$ cat src/rtl/alu_seq_pkg.sv
// Shared opcode and FSM-state definitions for the alu_seq accumulator ALU.
// Also provides the legacy `OPCODE_WIDTH macro for code that still uses it.
`ifndef OPCODE_WIDTH
`define OPCODE_WIDTH 4
`endif

package alu_seq_pkg;

   localparam int OPCODE_W = `OPCODE_WIDTH;

   typedef logic [OPCODE_W-1:0] opcode_t;

   // Original instruction set
   localparam opcode_t OP_ADD = opcode_t'(0);
   localparam opcode_t OP_SUB = opcode_t'(1);
   localparam opcode_t OP_LD  = opcode_t'(2);
   localparam opcode_t OP_AND = opcode_t'(3);
   localparam opcode_t OP_OR  = opcode_t'(4);
   localparam opcode_t OP_XOR = opcode_t'(5);
   localparam opcode_t OP_NOT = opcode_t'(6);
   // Extensions
   localparam opcode_t OP_ADC = opcode_t'(7);
   localparam opcode_t OP_SBB = opcode_t'(8);
   localparam opcode_t OP_SHL = opcode_t'(9);
   localparam opcode_t OP_SHR = opcode_t'(10);
   localparam opcode_t OP_MUL = opcode_t'(11);

   typedef enum logic {
      ALU_ST_IDLE = 1'b0,
      ALU_ST_MULT = 1'b1
   } alu_state_e;

endpackage

$ cat src/rtl/alu_mul_seq.sv
// Unsigned shift-add multiplier, one partial product per cycle, WIDTH cycles.
// start loads the operands; busy is high while stepping; last flags the final
// step, during which product already holds the complete 2*WIDTH result.
module alu_mul_seq #(
   parameter int WIDTH = 8,
   parameter int CNT_W = $clog2(WIDTH) + 1
) (
   input  logic               clk,
   input  logic               rst,
   input  logic               start,
   input  logic [WIDTH-1:0]   mcand,
   input  logic [WIDTH-1:0]   mplier,
   output logic               busy,
   output logic               last,
   output logic [2*WIDTH-1:0] product
);

   logic [2*WIDTH-1:0] mcand_q, mcand_d;
   logic [2*WIDTH-1:0] prod_q, prod_d;
   logic [WIDTH-1:0]   mplier_q, mplier_d;
   logic [CNT_W-1:0]   cnt_q, cnt_d;
   logic               busy_q, busy_d;
   logic [2*WIDTH-1:0] prod_step;
   logic               last_step;

   // Next product and step control for the current iteration
   always_comb begin
      prod_step = prod_q + (mplier_q[0] ? mcand_q : '0);
      last_step = busy_q && (cnt_q == CNT_W'(WIDTH - 1));
      mcand_d   = mcand_q;
      prod_d    = prod_q;
      mplier_d  = mplier_q;
      cnt_d     = cnt_q;
      busy_d    = busy_q;
      if (start) begin
         mcand_d  = {{WIDTH{1'b0}}, mcand};
         mplier_d = mplier;
         prod_d   = '0;
         cnt_d    = '0;
         busy_d   = 1'b1;
      end else if (busy_q) begin
         prod_d   = prod_step;
         mcand_d  = mcand_q << 1;
         mplier_d = mplier_q >> 1;
         cnt_d    = cnt_q + CNT_W'(1);
         if (last_step) busy_d = 1'b0;
      end
   end

   // Control is reset so an aborted multiply never reports last; data regs are reloaded on start
   always_ff @(posedge clk) begin
      if (rst) begin
         busy_q <= 1'b0;
         cnt_q  <= '0;
      end else begin
         busy_q <= busy_d;
         cnt_q  <= cnt_d;
      end
      mcand_q  <= mcand_d;
      prod_q   <= prod_d;
      mplier_q <= mplier_d;
   end

   assign busy    = busy_q;
   assign last    = last_step;
   assign product = prod_step;

endmodule

$ cat src/rtl/alu_seq.sv
// Handshaked WIDTH-bit accumulator ALU with carry/zero flags and independent
// acc/flag write enables. The multi-cycle MUL opcode, the MULT state and the
// acc_hi register exist only when ALU_MUL_EN is defined; otherwise MUL is a NOP.
module alu_seq
   import alu_seq_pkg::*;
#(
   parameter int WIDTH = 8,
   parameter int CNT_W = $clog2(WIDTH) + 1
) (
   input  logic                clk,
   input  logic                rst,
   input  logic                op_valid,
   output logic                op_ready,
   input  logic [OPCODE_W-1:0] opcode,
   input  logic [WIDTH-1:0]    register,
   input  logic                alu_ce,
   input  logic                cy_ce,
   output logic [WIDTH-1:0]    acc,
   output logic [WIDTH-1:0]    acc_hi,
   output logic                cy,
   output logic                z,
   output logic                done
);

   logic [WIDTH-1:0] acc_q, acc_d;
   logic             cy_q, cy_d;
   logic             z_q, z_d;
   logic             done_q, done_d;
   logic             accept;
   logic [WIDTH:0]   sum;
   logic [WIDTH-1:0] res;
   logic             res_c;
   logic             res_wr;

`ifdef ALU_MUL_EN
   logic [WIDTH-1:0]   acc_hi_q, acc_hi_d;
   alu_state_e         state_q, state_d;
   logic               alu_ce_q, alu_ce_d;
   logic               cy_ce_q, cy_ce_d;
   logic               mul_start;
   logic               mul_busy;
   logic               mul_last;
   logic [2*WIDTH-1:0] mul_product;

   alu_mul_seq #(
      .WIDTH (WIDTH),
      .CNT_W (CNT_W)
   ) u_mul (
      .clk     (clk),
      .rst     (rst),
      .start   (mul_start),
      .mcand   (acc_q),
      .mplier  (register),
      .busy    (mul_busy),
      .last    (mul_last),
      .product (mul_product)
   );

   assign op_ready = (state_q == ALU_ST_IDLE) && !mul_busy;
   assign acc_hi   = acc_hi_q;
`else
   assign op_ready = 1'b1;
   assign acc_hi   = '0;
`endif

   assign accept = op_valid && op_ready;

   // Single-cycle datapath: result and carry for the presented opcode
   always_comb begin
      sum    = '0;
      res    = acc_q;
      res_c  = 1'b0;
      res_wr = 1'b1;
      case (opcode)
         OP_ADD: begin
            sum   = {1'b0, acc_q} + {1'b0, register};
            res   = sum[WIDTH-1:0];
            res_c = sum[WIDTH];
         end
         OP_ADC: begin
            sum   = {1'b0, acc_q} + {1'b0, register} + {{WIDTH{1'b0}}, cy_q};
            res   = sum[WIDTH-1:0];
            res_c = sum[WIDTH];
         end
         // Bit WIDTH of the extended difference is the borrow
         OP_SUB: begin
            sum   = {1'b0, acc_q} - {1'b0, register};
            res   = sum[WIDTH-1:0];
            res_c = sum[WIDTH];
         end
         OP_SBB: begin
            sum   = {1'b0, acc_q} - {1'b0, register} - {{WIDTH{1'b0}}, cy_q};
            res   = sum[WIDTH-1:0];
            res_c = sum[WIDTH];
         end
         OP_LD:  res = register;
         OP_AND: res = acc_q & register;
         OP_OR:  res = acc_q | register;
         OP_XOR: res = acc_q ^ register;
         OP_NOT: res = ~register;
         OP_SHL: begin
            res   = acc_q << 1;
            res_c = acc_q[WIDTH-1];
         end
         OP_SHR: begin
            res   = acc_q >> 1;
            res_c = acc_q[0];
         end
         default: res_wr = 1'b0;
      endcase
   end

   // Next-state: MUL sequencing, acceptance and flag/accumulator writeback
   always_comb begin
      acc_d  = acc_q;
      cy_d   = cy_q;
      z_d    = z_q;
      done_d = 1'b0;
`ifdef ALU_MUL_EN
      acc_hi_d  = acc_hi_q;
      state_d   = state_q;
      alu_ce_d  = alu_ce_q;
      cy_ce_d   = cy_ce_q;
      mul_start = 1'b0;
      if (state_q == ALU_ST_MULT) begin
         if (mul_last) begin
            if (alu_ce_q) begin
               acc_d    = mul_product[WIDTH-1:0];
               acc_hi_d = mul_product[2*WIDTH-1:WIDTH];
               z_d      = (mul_product[WIDTH-1:0] == '0);
            end
            if (cy_ce_q) cy_d = |mul_product[2*WIDTH-1:WIDTH];
            done_d  = 1'b1;
            state_d = ALU_ST_IDLE;
         end
      end else if (accept && (opcode == OP_MUL)) begin
         mul_start = 1'b1;
         state_d   = ALU_ST_MULT;
         alu_ce_d  = alu_ce;
         cy_ce_d   = cy_ce;
      end else
`endif
      if (accept) begin
         done_d = 1'b1;
         if (res_wr) begin
            if (alu_ce) begin
               acc_d = res;
               z_d   = (res == '0);
            end
            if (cy_ce) cy_d = res_c;
         end
      end
   end

   // State registers; reset aborts any multiply in flight
   always_ff @(posedge clk) begin
      if (rst) begin
         acc_q  <= '0;
         cy_q   <= 1'b0;
         z_q    <= 1'b1;
         done_q <= 1'b0;
`ifdef ALU_MUL_EN
         acc_hi_q <= '0;
         state_q  <= ALU_ST_IDLE;
`endif
      end else begin
         acc_q  <= acc_d;
         cy_q   <= cy_d;
         z_q    <= z_d;
         done_q <= done_d;
`ifdef ALU_MUL_EN
         acc_hi_q <= acc_hi_d;
         state_q  <= state_d;
`endif
      end
`ifdef ALU_MUL_EN
      alu_ce_q <= alu_ce_d;
      cy_ce_q  <= cy_ce_d;
`endif
   end

   assign acc  = acc_q;
   assign cy   = cy_q;
   assign z    = z_q;
   assign done = done_q;

endmodule

$ cat config.mk
export PLATFORM = asap7
export DESIGN_NAME = alu_seq
export DESIGN_NICKNAME = d
export VERILOG_FILES = /design/src/rtl/alu_seq_pkg.sv /design/src/rtl/alu_mul_seq.sv /design/src/rtl/alu_seq.sv
export SDC_FILE = /design/constraint.sdc
export NUM_CORES = 1
export LEC_CHECK = 0
export ABC_AREA = 1
export BUFFER_PORTS_ARGS = -buffer_cell BUFx2_ASAP7_75t_R
export CORE_UTILIZATION = 61
export CORNER = TC
export CTS_BUF_LIST = BUFx2_ASAP7_75t_R BUFx4_ASAP7_75t_R BUFx8_ASAP7_75t_R
export DETAILED_ROUTE_END_ITERATION = 8
export PLACE_DENSITY = 0.8
export SLEW_MARGIN = 40
export SYNTH_ARGS = -nofsm -noshare
export SYNTH_HDL_FRONTEND = slang
export SYNTH_SLANG_ARGS = --single-unit
export TNS_END_PERCENT = 10
$ cat constraint.sdc
# times in ps, capacitances in fF
create_clock -name clk -period 665 [get_ports clk]
set_clock_uncertainty 10 [all_clocks]
set_input_delay 133 -clock clk [delete_from_list [all_inputs] [get_ports clk]]
set_output_delay 133 -clock clk [all_outputs]
set_load 5 [all_outputs]
# Yosys cells after proc, flatten, opt, wreduce, memory -nomap -nowiden
# Index checks and enable logic that the tools add are counted.
# W data, S select, Z words.
# classes
n_addsub	4
multipliers	0
div_mod_pow	0
order_cmp	0
n_eq_ne	10
shifts	0
n_mux	4
bitwise_logic	4
reduce_logical	5
# ops
op	n
$pmux W8 S11	1
$eq A4 B3 Y1 const B	4
$eq A4 B4 Y1 const B	3
$reduce_or A11 Y1	1
$add A8 B8 Y9	1
$add A9 B1 Y9	1
$sub A8 B8 Y9	1
$sub A9 B1 Y9	1
$and A8 B8 Y8	1
$eq A4 B2 Y1 const B	2
$logic_not A8 Y1	1
$not A8 Y8	1
$or A8 B8 Y8	1
$xor A8 B8 Y8	1
$pmux W1 S6	1
$reduce_and A3 Y1	2
$eq A4 B1 Y1 const B	1
$logic_not A4 Y1	1
$mux W1	2
# totals
reg_bits	11
latch_bits	0
ramBits	0
romBits	0
output_inout_bits	20
memories	0

# Longest topological paths before layout
# Gate-level depths: netlist of run 1.
# logic_depth
word_depth	4
ltp_mapped	20
mapped_depth_nobuf	19

# Worst setup path before layout of run 1
# Ideal clock, no wire load.
# synth_timing
kind	input -> register
from	in register[0]
to	reg acc_q[7] (netlist: acc[7])
setup_ps	20.8
t_arrival_ps	507.9
slack_ps	126.3
stages	17
cell_sequence	BUFx6f -> AND2x2 -> FAx1 -> INVx1 -> FAx1 -> INVx1 -> FAx1 -> INVx1 -> NAND2x1 -> NOR2x2 -> NAND2x2 -> NOR2x2 -> NAND2x2 -> AOI21x1 -> NAND2x1 -> NOR2x1 -> AOI21x1
# synth_between
elab_chain_len	3
# synth_lines
element	line	rtl
from (decl)	alu_seq.sv:15	input logic [WIDTH-1:0] register,
$sub A8 B8 Y9 or $add A8 B8 Y9 (tied branches)	--	
$sub A9 B1 Y9 or $add A9 B1 Y9 (tied branches)	alu_seq.sv:92, alu_seq.sv:81	
$pmux W8 S11 *	alu_seq.sv:74	case (opcode)
to (signal assigned)	alu_seq.sv:158	acc_q <= '0;
to (signal assigned)	alu_seq.sv:167	acc_q <= acc_d;
to (decl)	alu_seq.sv:25	logic [WIDTH-1:0] acc_q, acc_d;
# Mark *: on every way between the ends. The rest lies on a longest branch, timed or not.
# A chain may end at the register's enable or synchronous reset.

# Worst setup path after layout of run 1
# Ends and elaborated chain as after synthesis.

==> results.yml, run 1 <==
layout:
  nNetsFinal: 430
  drive_above_1_share_pct: 25.5
  area_delta_synth_final_pct: 6.60
  layout_common_cells: "NAND2x1 (61), NOR2x1 (57), INVx1 (53)"
  fin_cells: 466
  antenna_cells: 0
  seq_area_sq_um: 3.21
  fill_cells: 396
  final_common_cell: "NAND2x1"
  multi_input_area_sq_um: 32.3
  utilization_pct: 68.0
  fin_area_sq_um: 42.9
placed_design:
  io_buffers: 27
  gp_congestion: 0.617
  dpl.hpwl_um: 759
  dp.cells: 462
  placed_area_sq_um: 42.6
  post-place-ws_ps: 85.8
worst_setup_path:
  setup.worst_path.class: "primary input to flop"
  setup.worst_path.end: "acc[7]$_SDFFE_PP0P_"
  crit_path_end_kind: "flop"
  reg2reg_slack_ps: 134
  r2r_end: "acc[7]$_SDFFE_PP0P_"
  crit_required_ps: 684
  worst-path-max-fanout: 7
  r2r-start: "acc[1]$_SDFFE_PP0P_"
  worstPathArrival_ps: 556
  r2r_cells: 16
  startpoint_type: "primary input"
  critPathLaunch: "register[0]"
timing:
  rsz0062_at_grt: "no"
  slew_headroom_pct: 65.4
  drv_slew: 0
  worstMarginPinSlew_ps: 111
  fin_crit_ps: 537
  setup_ws_ps: 128
  hold_ws_ps: 62.3
  setup_viol: 0
  setup_tns_ps: 0
  max_freq_mhz: 1860
  period_share_pct: 80.7
  finalHoldViolCount: 0
cts:
  cts_setup_buffers: 0
  cts_tree: "done"
  cts_buffer_depth: 2
  cts.htree.levels: 1
  cts.sinks: 11
  cts-hold-fix-buffers: 0
  cts_buffers: 3
  clkTransAtPathRegs_ps: 25
  post_cts_resized: 0
  clk_latency_ps: 42
  root_buffer: "BUFx2"
synthesis:
  ys_seq_elements: 11
  ys.warnings.count: 1
  yosysUniqueCellTypes: 39
  ys_seq_area_share_pct: 7.98
  syn_inst: 388
  avgSynthCellArea_sq_um: 0.104
  syn_area_sq_um: 40.2
floorplanning:
  die-area_sq_um: 102
  initial_core_util_pct: 63.8
  dieHeight_um: 10.1
  placement_rows: 29
  core_area_sq_um: 63.0
  pin_count: 37
  die_x_um: 10.1
worst_hold_path:
  hold_class: "flop to flop"
  holdPathStages: 2
power_and_ir_drop:
  finalPower_uw: 110
  p_leak_nw: 34.3
  p_per_area_mw_per_mm2: 2570
  ir_drop_mv: 0.549
route:
  num_vias: 3240
  drt-pass1-iter-count: 3
  wl_per_cell_um: 1.96
  drtIter0Drc: 31
  ant_nets: 0
  postRouteWirelength_um: 914
  vias_per_cell: 6.95
  drc: 0
global_routing:
  grt_pass1_vias: 2987
  overflow: 0
  grt_pass1_wl_um: 1440
  grt_max_degree: 12
  grt_use_total_pct: 11.4
run:
  maxCapViolCount: 0
status:
  status: "complete, no violations"
-- kinds of logic (layout without fill, tap and decap cells) --
logic type	Yosys count	count (layout)	synth area share, %
adders and majority gates	6	6	2.68
DFF	11	11	7.98
other	2	9	0.218
and+or+nand+nor	173	173	42.1
xor gates and xnor gates	20	20	8.05
buffers and inverters	82	95	11.5
AOI/OAI and AO/OA	94	94	27.4
-- power by group --
part	switching (mW)	internal, mW	total [mW]
Sequential	0.00237	0.0211	0.0235
Clock	0.00787	0.00502	0.0129
Combinational	0.0473	0.0265	0.0738
Total	0.0575	0.0526	0.110
-- critical path: stages --
cell	delay, ps
BUFx2	27
AND2x2	32
FAx1	23
INVx1	19
FAx1	33
INVx1	23
FAx1	62
INVx1	33
NAND2x1	36
NOR2x2	23
NAND2x2	16
NOR2x2	14
NAND2x2	17
AOI21x1	17
NAND2x1	16
NOR2x1	13
AOI21x1	13
-- layer usage --
metal	routed length (um)	global-route usage [%]	vias to the layer above	part of all wire (%)
M6	0	0	0	0
M3	459	23.9	260	50
M5	24	2.87	0	2.6
M2	315	25.4	1697	34
M1	-	-	1249	-
M4	115	2.60	34	13
M7	0	0	-	0
-- synth_stat cells --
cell type / n / area [sq um]
TIEHIx1: 1 / 0.0437
AOI22x1: 10 / 1.46
INVx3: 1 / 0.0729
INVx2: 8 / 0.467
AO22x1: 3 / 0.394
AOI211x1: 4 / 0.700
AND2x2: 13 / 1.14
AO21x1: 15 / 1.31
XOR2x2: 13 / 2.08
DFFHQNx1: 11 / 3.21
OA211x2: 1 / 0.117
MAJx2: 2 / 0.262
AOI221x1: 1 / 0.204
AOI21x1: 23 / 2.68
NAND2x2: 6 / 0.875
NOR2x2: 5 / 0.729
OR2x2: 2 / 0.175
BUFx2: 11 / 0.802
NAND3x1: 12 / 1.92
OAI21x1: 21 / 2.45
NAND2x1: 61 / 5.34
OA22x2: 1 / 0.146
FAx1: 4 / 0.816
XOR2x1: 1 / 0.175
INVx1: 53 / 2.32
BUFx3: 4 / 0.350
NOR3x1: 3 / 0.481
OA21x2: 13 / 1.33
AND2x4: 1 / 0.146
OR3x1: 4 / 0.350
NOR2x1: 57 / 4.99
XNOR2x2: 5 / 0.802
TIELOx1: 1 / 0.0437
XNOR2x1: 1 / 0.175
INVx4: 2 / 0.175
AND3x1: 8 / 0.700
OR4x1: 1 / 0.102
BUFx6f: 3 / 0.437
AO32x1: 2 / 0.233
-- registers in the layout, summed over array words and instances, names as in the netlist --
signal  count
z           1
cy          1
done        1
acc         8
-- worst min-delay path by stage --
stage	from	slack (ps)	endpoint
floorplan	z$_SDFFE_PP1P_	56	z$_SDFFE_PP1P_
global placement	z$_SDFFE_PP1P_	62	z$_SDFFE_PP1P_
detailed placement	z$_SDFFE_PP1P_	60	z$_SDFFE_PP1P_
CTS	z$_SDFFE_PP1P_	61	z$_SDFFE_PP1P_
global route	z$_SDFFE_PP1P_	63	z$_SDFFE_PP1P_
finish	z$_SDFFE_PP1P_	62	z$_SDFFE_PP1P_
-- final cells by class --
type | count | area share, %
well taps | 58 | 3.95
inverters | 64 | 7.08
tie cells | 9 | 0.919
clock buffers | 3 | 0.510
clock inverters | 1 | 0.136
flip-flops and latches | 11 | 7.49
multi-input cells | 293 | 75.3
repair buffers | 27 | 4.59
Note: power is estimated with default switching activity, not from simulation.
==> run 2, diff against run 1 <==
CORE_UTILIZATION = 55   (was 61)
PLACE_DENSITY = 0.76   (was 0.8)
clock period = 450 ps   (was 665 ps; I/O delays follow)
==> results.yml, run 2 (synthesized netlist as in run 1, its figures left out) <==
power_and_ir_drop:
  ir_drop_mv: 0.968
  p_per_area_mw_per_mm2: 3810
  p_leak_nw: 38.6
route:
  vias_per_cell: 6.64
  wl_per_cell_um: 1.90
  route.m3.wl_um: 482
  ant_nets: 0
  m2Wirelength_um: 337
  drt-pass1-iter-count: 3
  m4_wirelength_um: 92
  postRouteWirelength_um: 946
  drtIter0Drc: 80
  drc: 0
  num_vias: 3315
floorplanning:
  dieHeight_um: 10.5
  die_x_um: 10.5
  die-area_sq_um: 111
  pin_count: 37
  core_area_sq_um: 71.0
  placement_rows: 31
  initial_core_util_pct: 56.6
worst_setup_path:
  setup.worst_path.class: "flop to flop"
  slowest_stage: "DFFHQNx1"
  crit_path_end_kind: "flop"
  critPathLaunch: "acc[0]$_SDFFE_PP0P_"
  path_delay_family: "simple AND/OR/NAND/NOR gates"
  r2r-start: "acc[0]$_SDFFE_PP0P_"
  worst-path-max-fanout: 3
  slowest_delay_ps: 60
  startpoint_type: "flop"
  crit_path_cell_trace: "INVx2 -> AND2x4 -> FAx1 -> INVx1 -> FAx1 -> INVx1 -> FAx1 -> INVx1 -> NAND2x1 -> NOR2x2 -> BUFx3 -> NOR2x1 -> AOI211x1 -> NAND2x1 -> NOR2x1 -> NAND3x1 -> OAI21x1"
  crit_required_ps: 477
  crit_buf_inv: 5
  worstPathArrival_ps: 472
timing:
  worstMarginPinSlew_ps: 89.1
  rsz0062_at_grt: "yes"
  slew_headroom_pct: 72.1
  setup_tns_ps: 0
  setup_viol: 0
  drv_slew: 0
  max_freq_mhz: 2250
  finalHoldViolCount: 0
  fin_crit_ps: 445
  period_share_pct: 98.9
cts:
  cts.htree.levels: 1
  cts_tree: "done"
  cts_buffer_depth: 2
  clk_latency_ps: 41
  post_cts_resized: 0
  clkTransAtPathRegs_ps: 21
  cts.sinks: 11
  cts_buffers: 3
  root_buffer: "BUFx2"
placed_design:
  gp_congestion: 0.613
  dpl.hpwl_um: 810
  dp.cells: 491
  io_buffers: 27
  placed_area_sq_um: 45.0
global_routing:
  grt_max_degree: 9
  grt_pass1_vias: 3119
  overflow: 0
  grt_use_total_pct: 10.4
  grt_pass1_wl_um: 1470
layout:
  antenna_cells: 0
  layout_common_cells: "NAND2x1 (61), NOR2x1 (57), INVx1 (51)"
  fin_cells: 499
  final_common_cell: "NAND2x1"
  drive_above_1_share_pct: 30.9
  nNetsFinal: 459
  area_delta_synth_final_pct: 13.5
  fin_area_sq_um: 45.6
  largest_register_ffs: 8
  fill_cells: 431
worst_hold_path:
  hold_class: "primary input to flop"
  hold_path.startpoint: "op_valid"
status:
  status: "complete, no violations"
run:
  maxCapViolCount: 0
## run 2: area by class of cell
class                   instances  area, sq um  area share (%)
multi-input cells             293         32.3            70.9
repair buffers                 56         4.51            9.88
flip-flops and latches         11         3.21            7.03
inverters                      64         3.06            6.71
well taps                      62         1.81            3.96
tie cells                       9        0.394           0.863
clock buffers                   4        0.292           0.639
## run 2: worst reg2reg max path, stage delays in order, from the launching register on
cell and delay [ps]:
DFFHQNx1 60, INVx2 12, AND2x4 21, FAx1 22, INVx1 18, FAx1 28
INVx1 21, FAx1 52, INVx1 22, NAND2x1 30, NOR2x2 22, BUFx3 22
NOR2x1 11, AOI211x1 19, NAND2x1 23, NOR2x1 17, NAND3x1 21, OAI21x1 12
## run 2: power breakdown
group          internal [mW]  switching, mW  leakage, nW
Clock                0.00900        0.00990        0.273
Sequential            0.0313        0.00258         2.46
Combinational         0.0477         0.0733         35.8
Total                 0.0880         0.0858         38.6
## run 2: worst paths after layout
path / end / slack [ps] / cells past startpoint
worst max register to register: z$_SDFFE_PP1P_ / 5 / 17
worst max-delay path: z$_SDFFE_PP1P_ / 5 / 17
worst min register to register: z$_SDFFE_PP1P_ / 63 / 2
worst min-delay path: done$_SDFF_PP0_ / 61 / 3
## run 2: routing by layer
layer	GRT usage (%)	up-vias	share of wire, %
M1	-	1307	-
M2	22.6	1751	36
M3	22.9	222	51
M4	1.53	35	9.7
M5	2.62	0	3.5
M6	0	0	0
M7	0	-	0
## run 2: repair_timing
action / CTS / global route
setup endpoints to repair: 2 / 6
setup buffers: 2 / 2
pin swaps: 1 / 12
hold buffers: 0 / 0
## run 2: per-stage QoR
| stage | worst slack, ps | utilization, % | hold WS [ps] | power (mW) |
|---|---|---|---|---|
| floorplan | -44.0 | - | 56.1 | 0.133 |
| global placement | -43.9 | 63.4 | 64.1 | 0.152 |
| detailed placement | -47.2 | 63.4 | 64.2 | 0.153 |
| CTS | 1.59 | 64.0 | 59.7 | 0.173 |
| global route | -8.33 | 64.3 | 60.9 | 0.180 |
| finish | 4.95 | 64.3 | 60.8 | 0.174 |
==> run 3, diff against run 2 <==
CAP_MARGIN = 15   (was unset)
GPL_TIMING_DRIVEN = 0   (was unset)
==> results.yml, run 3 (synthesized netlist as in run 1, its figures left out) <==
status:
  status: "complete, but fails checks"
  violations: "negative setup slack"
route:
  drtIter0Drc: 60
  drt-pass1-iter-count: 3
  route.m3.wl_um: 468
  postRouteWirelength_um: 929
  highest_layer: "M5"
  m2Wirelength_um: 329
  drc: 0
  ant_nets: 0
  m4_wirelength_um: 100
  wl_per_cell_um: 1.87
  num_vias: 3370
  vias_per_cell: 6.79
global_routing:
  grt_use_total_pct: 10.3
  overflow: 0
  grt_pass1_wl_um: 1450
  grt_max_degree: 11
  grt_pass1_vias: 3102
layout:
  nNetsFinal: 456
  layout_common_cells: "NAND2x1 (61), NOR2x1 (57), INVx1 (50)"
  utilization_pct: 64.2
  drive_above_1_share_pct: 30.9
  area_delta_synth_final_pct: 13.4
  antenna_cells: 0
  final_common_cell: "NAND2x1"
  fill_cells: 433
  fin_cells: 496
  largest_register_ffs: 8
  fin_area_sq_um: 45.6
worst_hold_path:
  hold_path.startpoint: "z$_SDFFE_PP1P_"
  hold_path_end: "z$_SDFFE_PP1P_"
  hold_class: "flop to flop"
  holdPathStages: 2
placed_design:
  dpl.hpwl_um: 762
  placed_area_sq_um: 44.3
  io_buffers: 24
  dp.cells: 481
  gp_congestion: 0.575
  post-place-ws_ps: -77.8
timing:
  slew_headroom_pct: 68.1
  period_share_pct: 102
  setup_viol: 2
  max_freq_mhz: 2190
  fin_crit_ps: 458
  setup_tns_ps: -13.9
  rsz0062_at_grt: "yes"
  setup_ws_ps: -7.65
  drv_slew: 0
  finalHoldViolCount: 0
  worstMarginPinSlew_ps: 102
worst_setup_path:
  crit_path_end_kind: "flop"
  crit_required_ps: 471
  r2r_end: "z$_SDFFE_PP1P_"
  worst-path-max-fanout: 2
  r2r-start: "acc[0]$_SDFFE_PP0P_"
  r2r_cells: 19
  setup.worst_path.class: "flop to flop"
  worstPathArrival_ps: 479
  reg2reg_slack_ps: -8
  startpoint_type: "flop"
floorplanning:
  dieHeight_um: 10.5
  placement_rows: 31
  core_area_sq_um: 71.0
  die_x_um: 10.5
  die-area_sq_um: 111
  initial_core_util_pct: 56.6
  pin_count: 37
cts:
  cts.sinks: 11
  root_buffer: "BUFx2"
  cts.htree.levels: 1
  clkTransAtPathRegs_ps: 21
  cts_tree: "done"
  clk_latency_ps: 42
  cts_buffer_depth: 2
  cts_buffers: 3
  cts-hold-fix-buffers: 0
run:
  maxCapViolCount: 0
power_and_ir_drop:
  p_per_area_mw_per_mm2: 3790
  ir_drop_mv: 1.16
  p_leak_nw: 38.9
run 3: worst max path at each step:
stage / from / to / slack (ps) / cells after the start
2_1_floorplan: register[0] / acc[7]$_SDFFE_PP0P_ / -44 / 17
3_5_place_dp: register[0] / acc[7]$_SDFFE_PP0P_ / -78 / 18
5_1_grt: acc[0]$_SDFFE_PP0P_ / z$_SDFFE_PP1P_ / -29 / 19
4_1_cts: acc[0]$_SDFFE_PP0P_ / z$_SDFFE_PP1P_ / -7 / 19
3_3_place_gp: register[0] / acc[7]$_SDFFE_PP0P_ / -72 / 18
6_report: acc[0]$_SDFFE_PP0P_ / z$_SDFFE_PP1P_ / -8 / 19
run 3: per-stage QoR:
stage	power [mW]	hold WS, ps
finish	0.173	58.1
global route	0.178	60.2
CTS	0.171	58.7
detailed placement	0.148	58.6
global placement	0.147	57.7
floorplan	0.133	56.1
run 3: layout make-up:
class	count	area [sq um]	area share, %
Buffer	18	1.71	3.74
Tap cell	62	1.81	3.97
Timing Repair Buffer	35	2.71	5.95
Clock buffer	4	0.292	0.640
Inverter	64	3.11	6.81
Tie cell	9	0.394	0.864
Sequential cell	11	3.22	7.07
Multi-Input combinational cell	293	32.3	71.0
run 3: timing repair:
item                                    in CTS  in global routing
gates cloned                                 0                  0
gates resized for setup                      4                  0
pin swaps                                   11                  4
endpoints found under the hold margin        0                  0
setup buffers                                9                  2
endpoints found under the setup margin       7                  7
run 3: worst max-delay path: stages, from the launching register on:
cell,delay [ps]
DFFHQNx1,52
BUFx3,22
INVx4,8
AND2x4,19
FAx1,20
INVx1,18
FAx1,31
INVx1,22
FAx1,52
INVx1,21
BUFx3,25
NAND2x1,13
AND3x1,26
AND2x2,21
NAND2x1,11
NOR3x1,14
NAND2x1,16
NOR2x1,16
NAND3x1,13
OAI21x1,14
run 3: per-layer routing:
layer  vias up  GRT usage (%)
M1        1302              -
M2        1820           22.7
M3         209           21.8
M4          39           2.15
M5           0           2.81
M6           0              0
M7           -              0
run 3: power breakdown:
| part | switching, mW | internal (mW) | total [mW] |
|---|---|---|---|
| Sequential | 0.00167 | 0.0313 | 0.0330 |
| Clock | 0.0102 | 0.00900 | 0.0192 |
| Combinational | 0.0738 | 0.0465 | 0.120 |
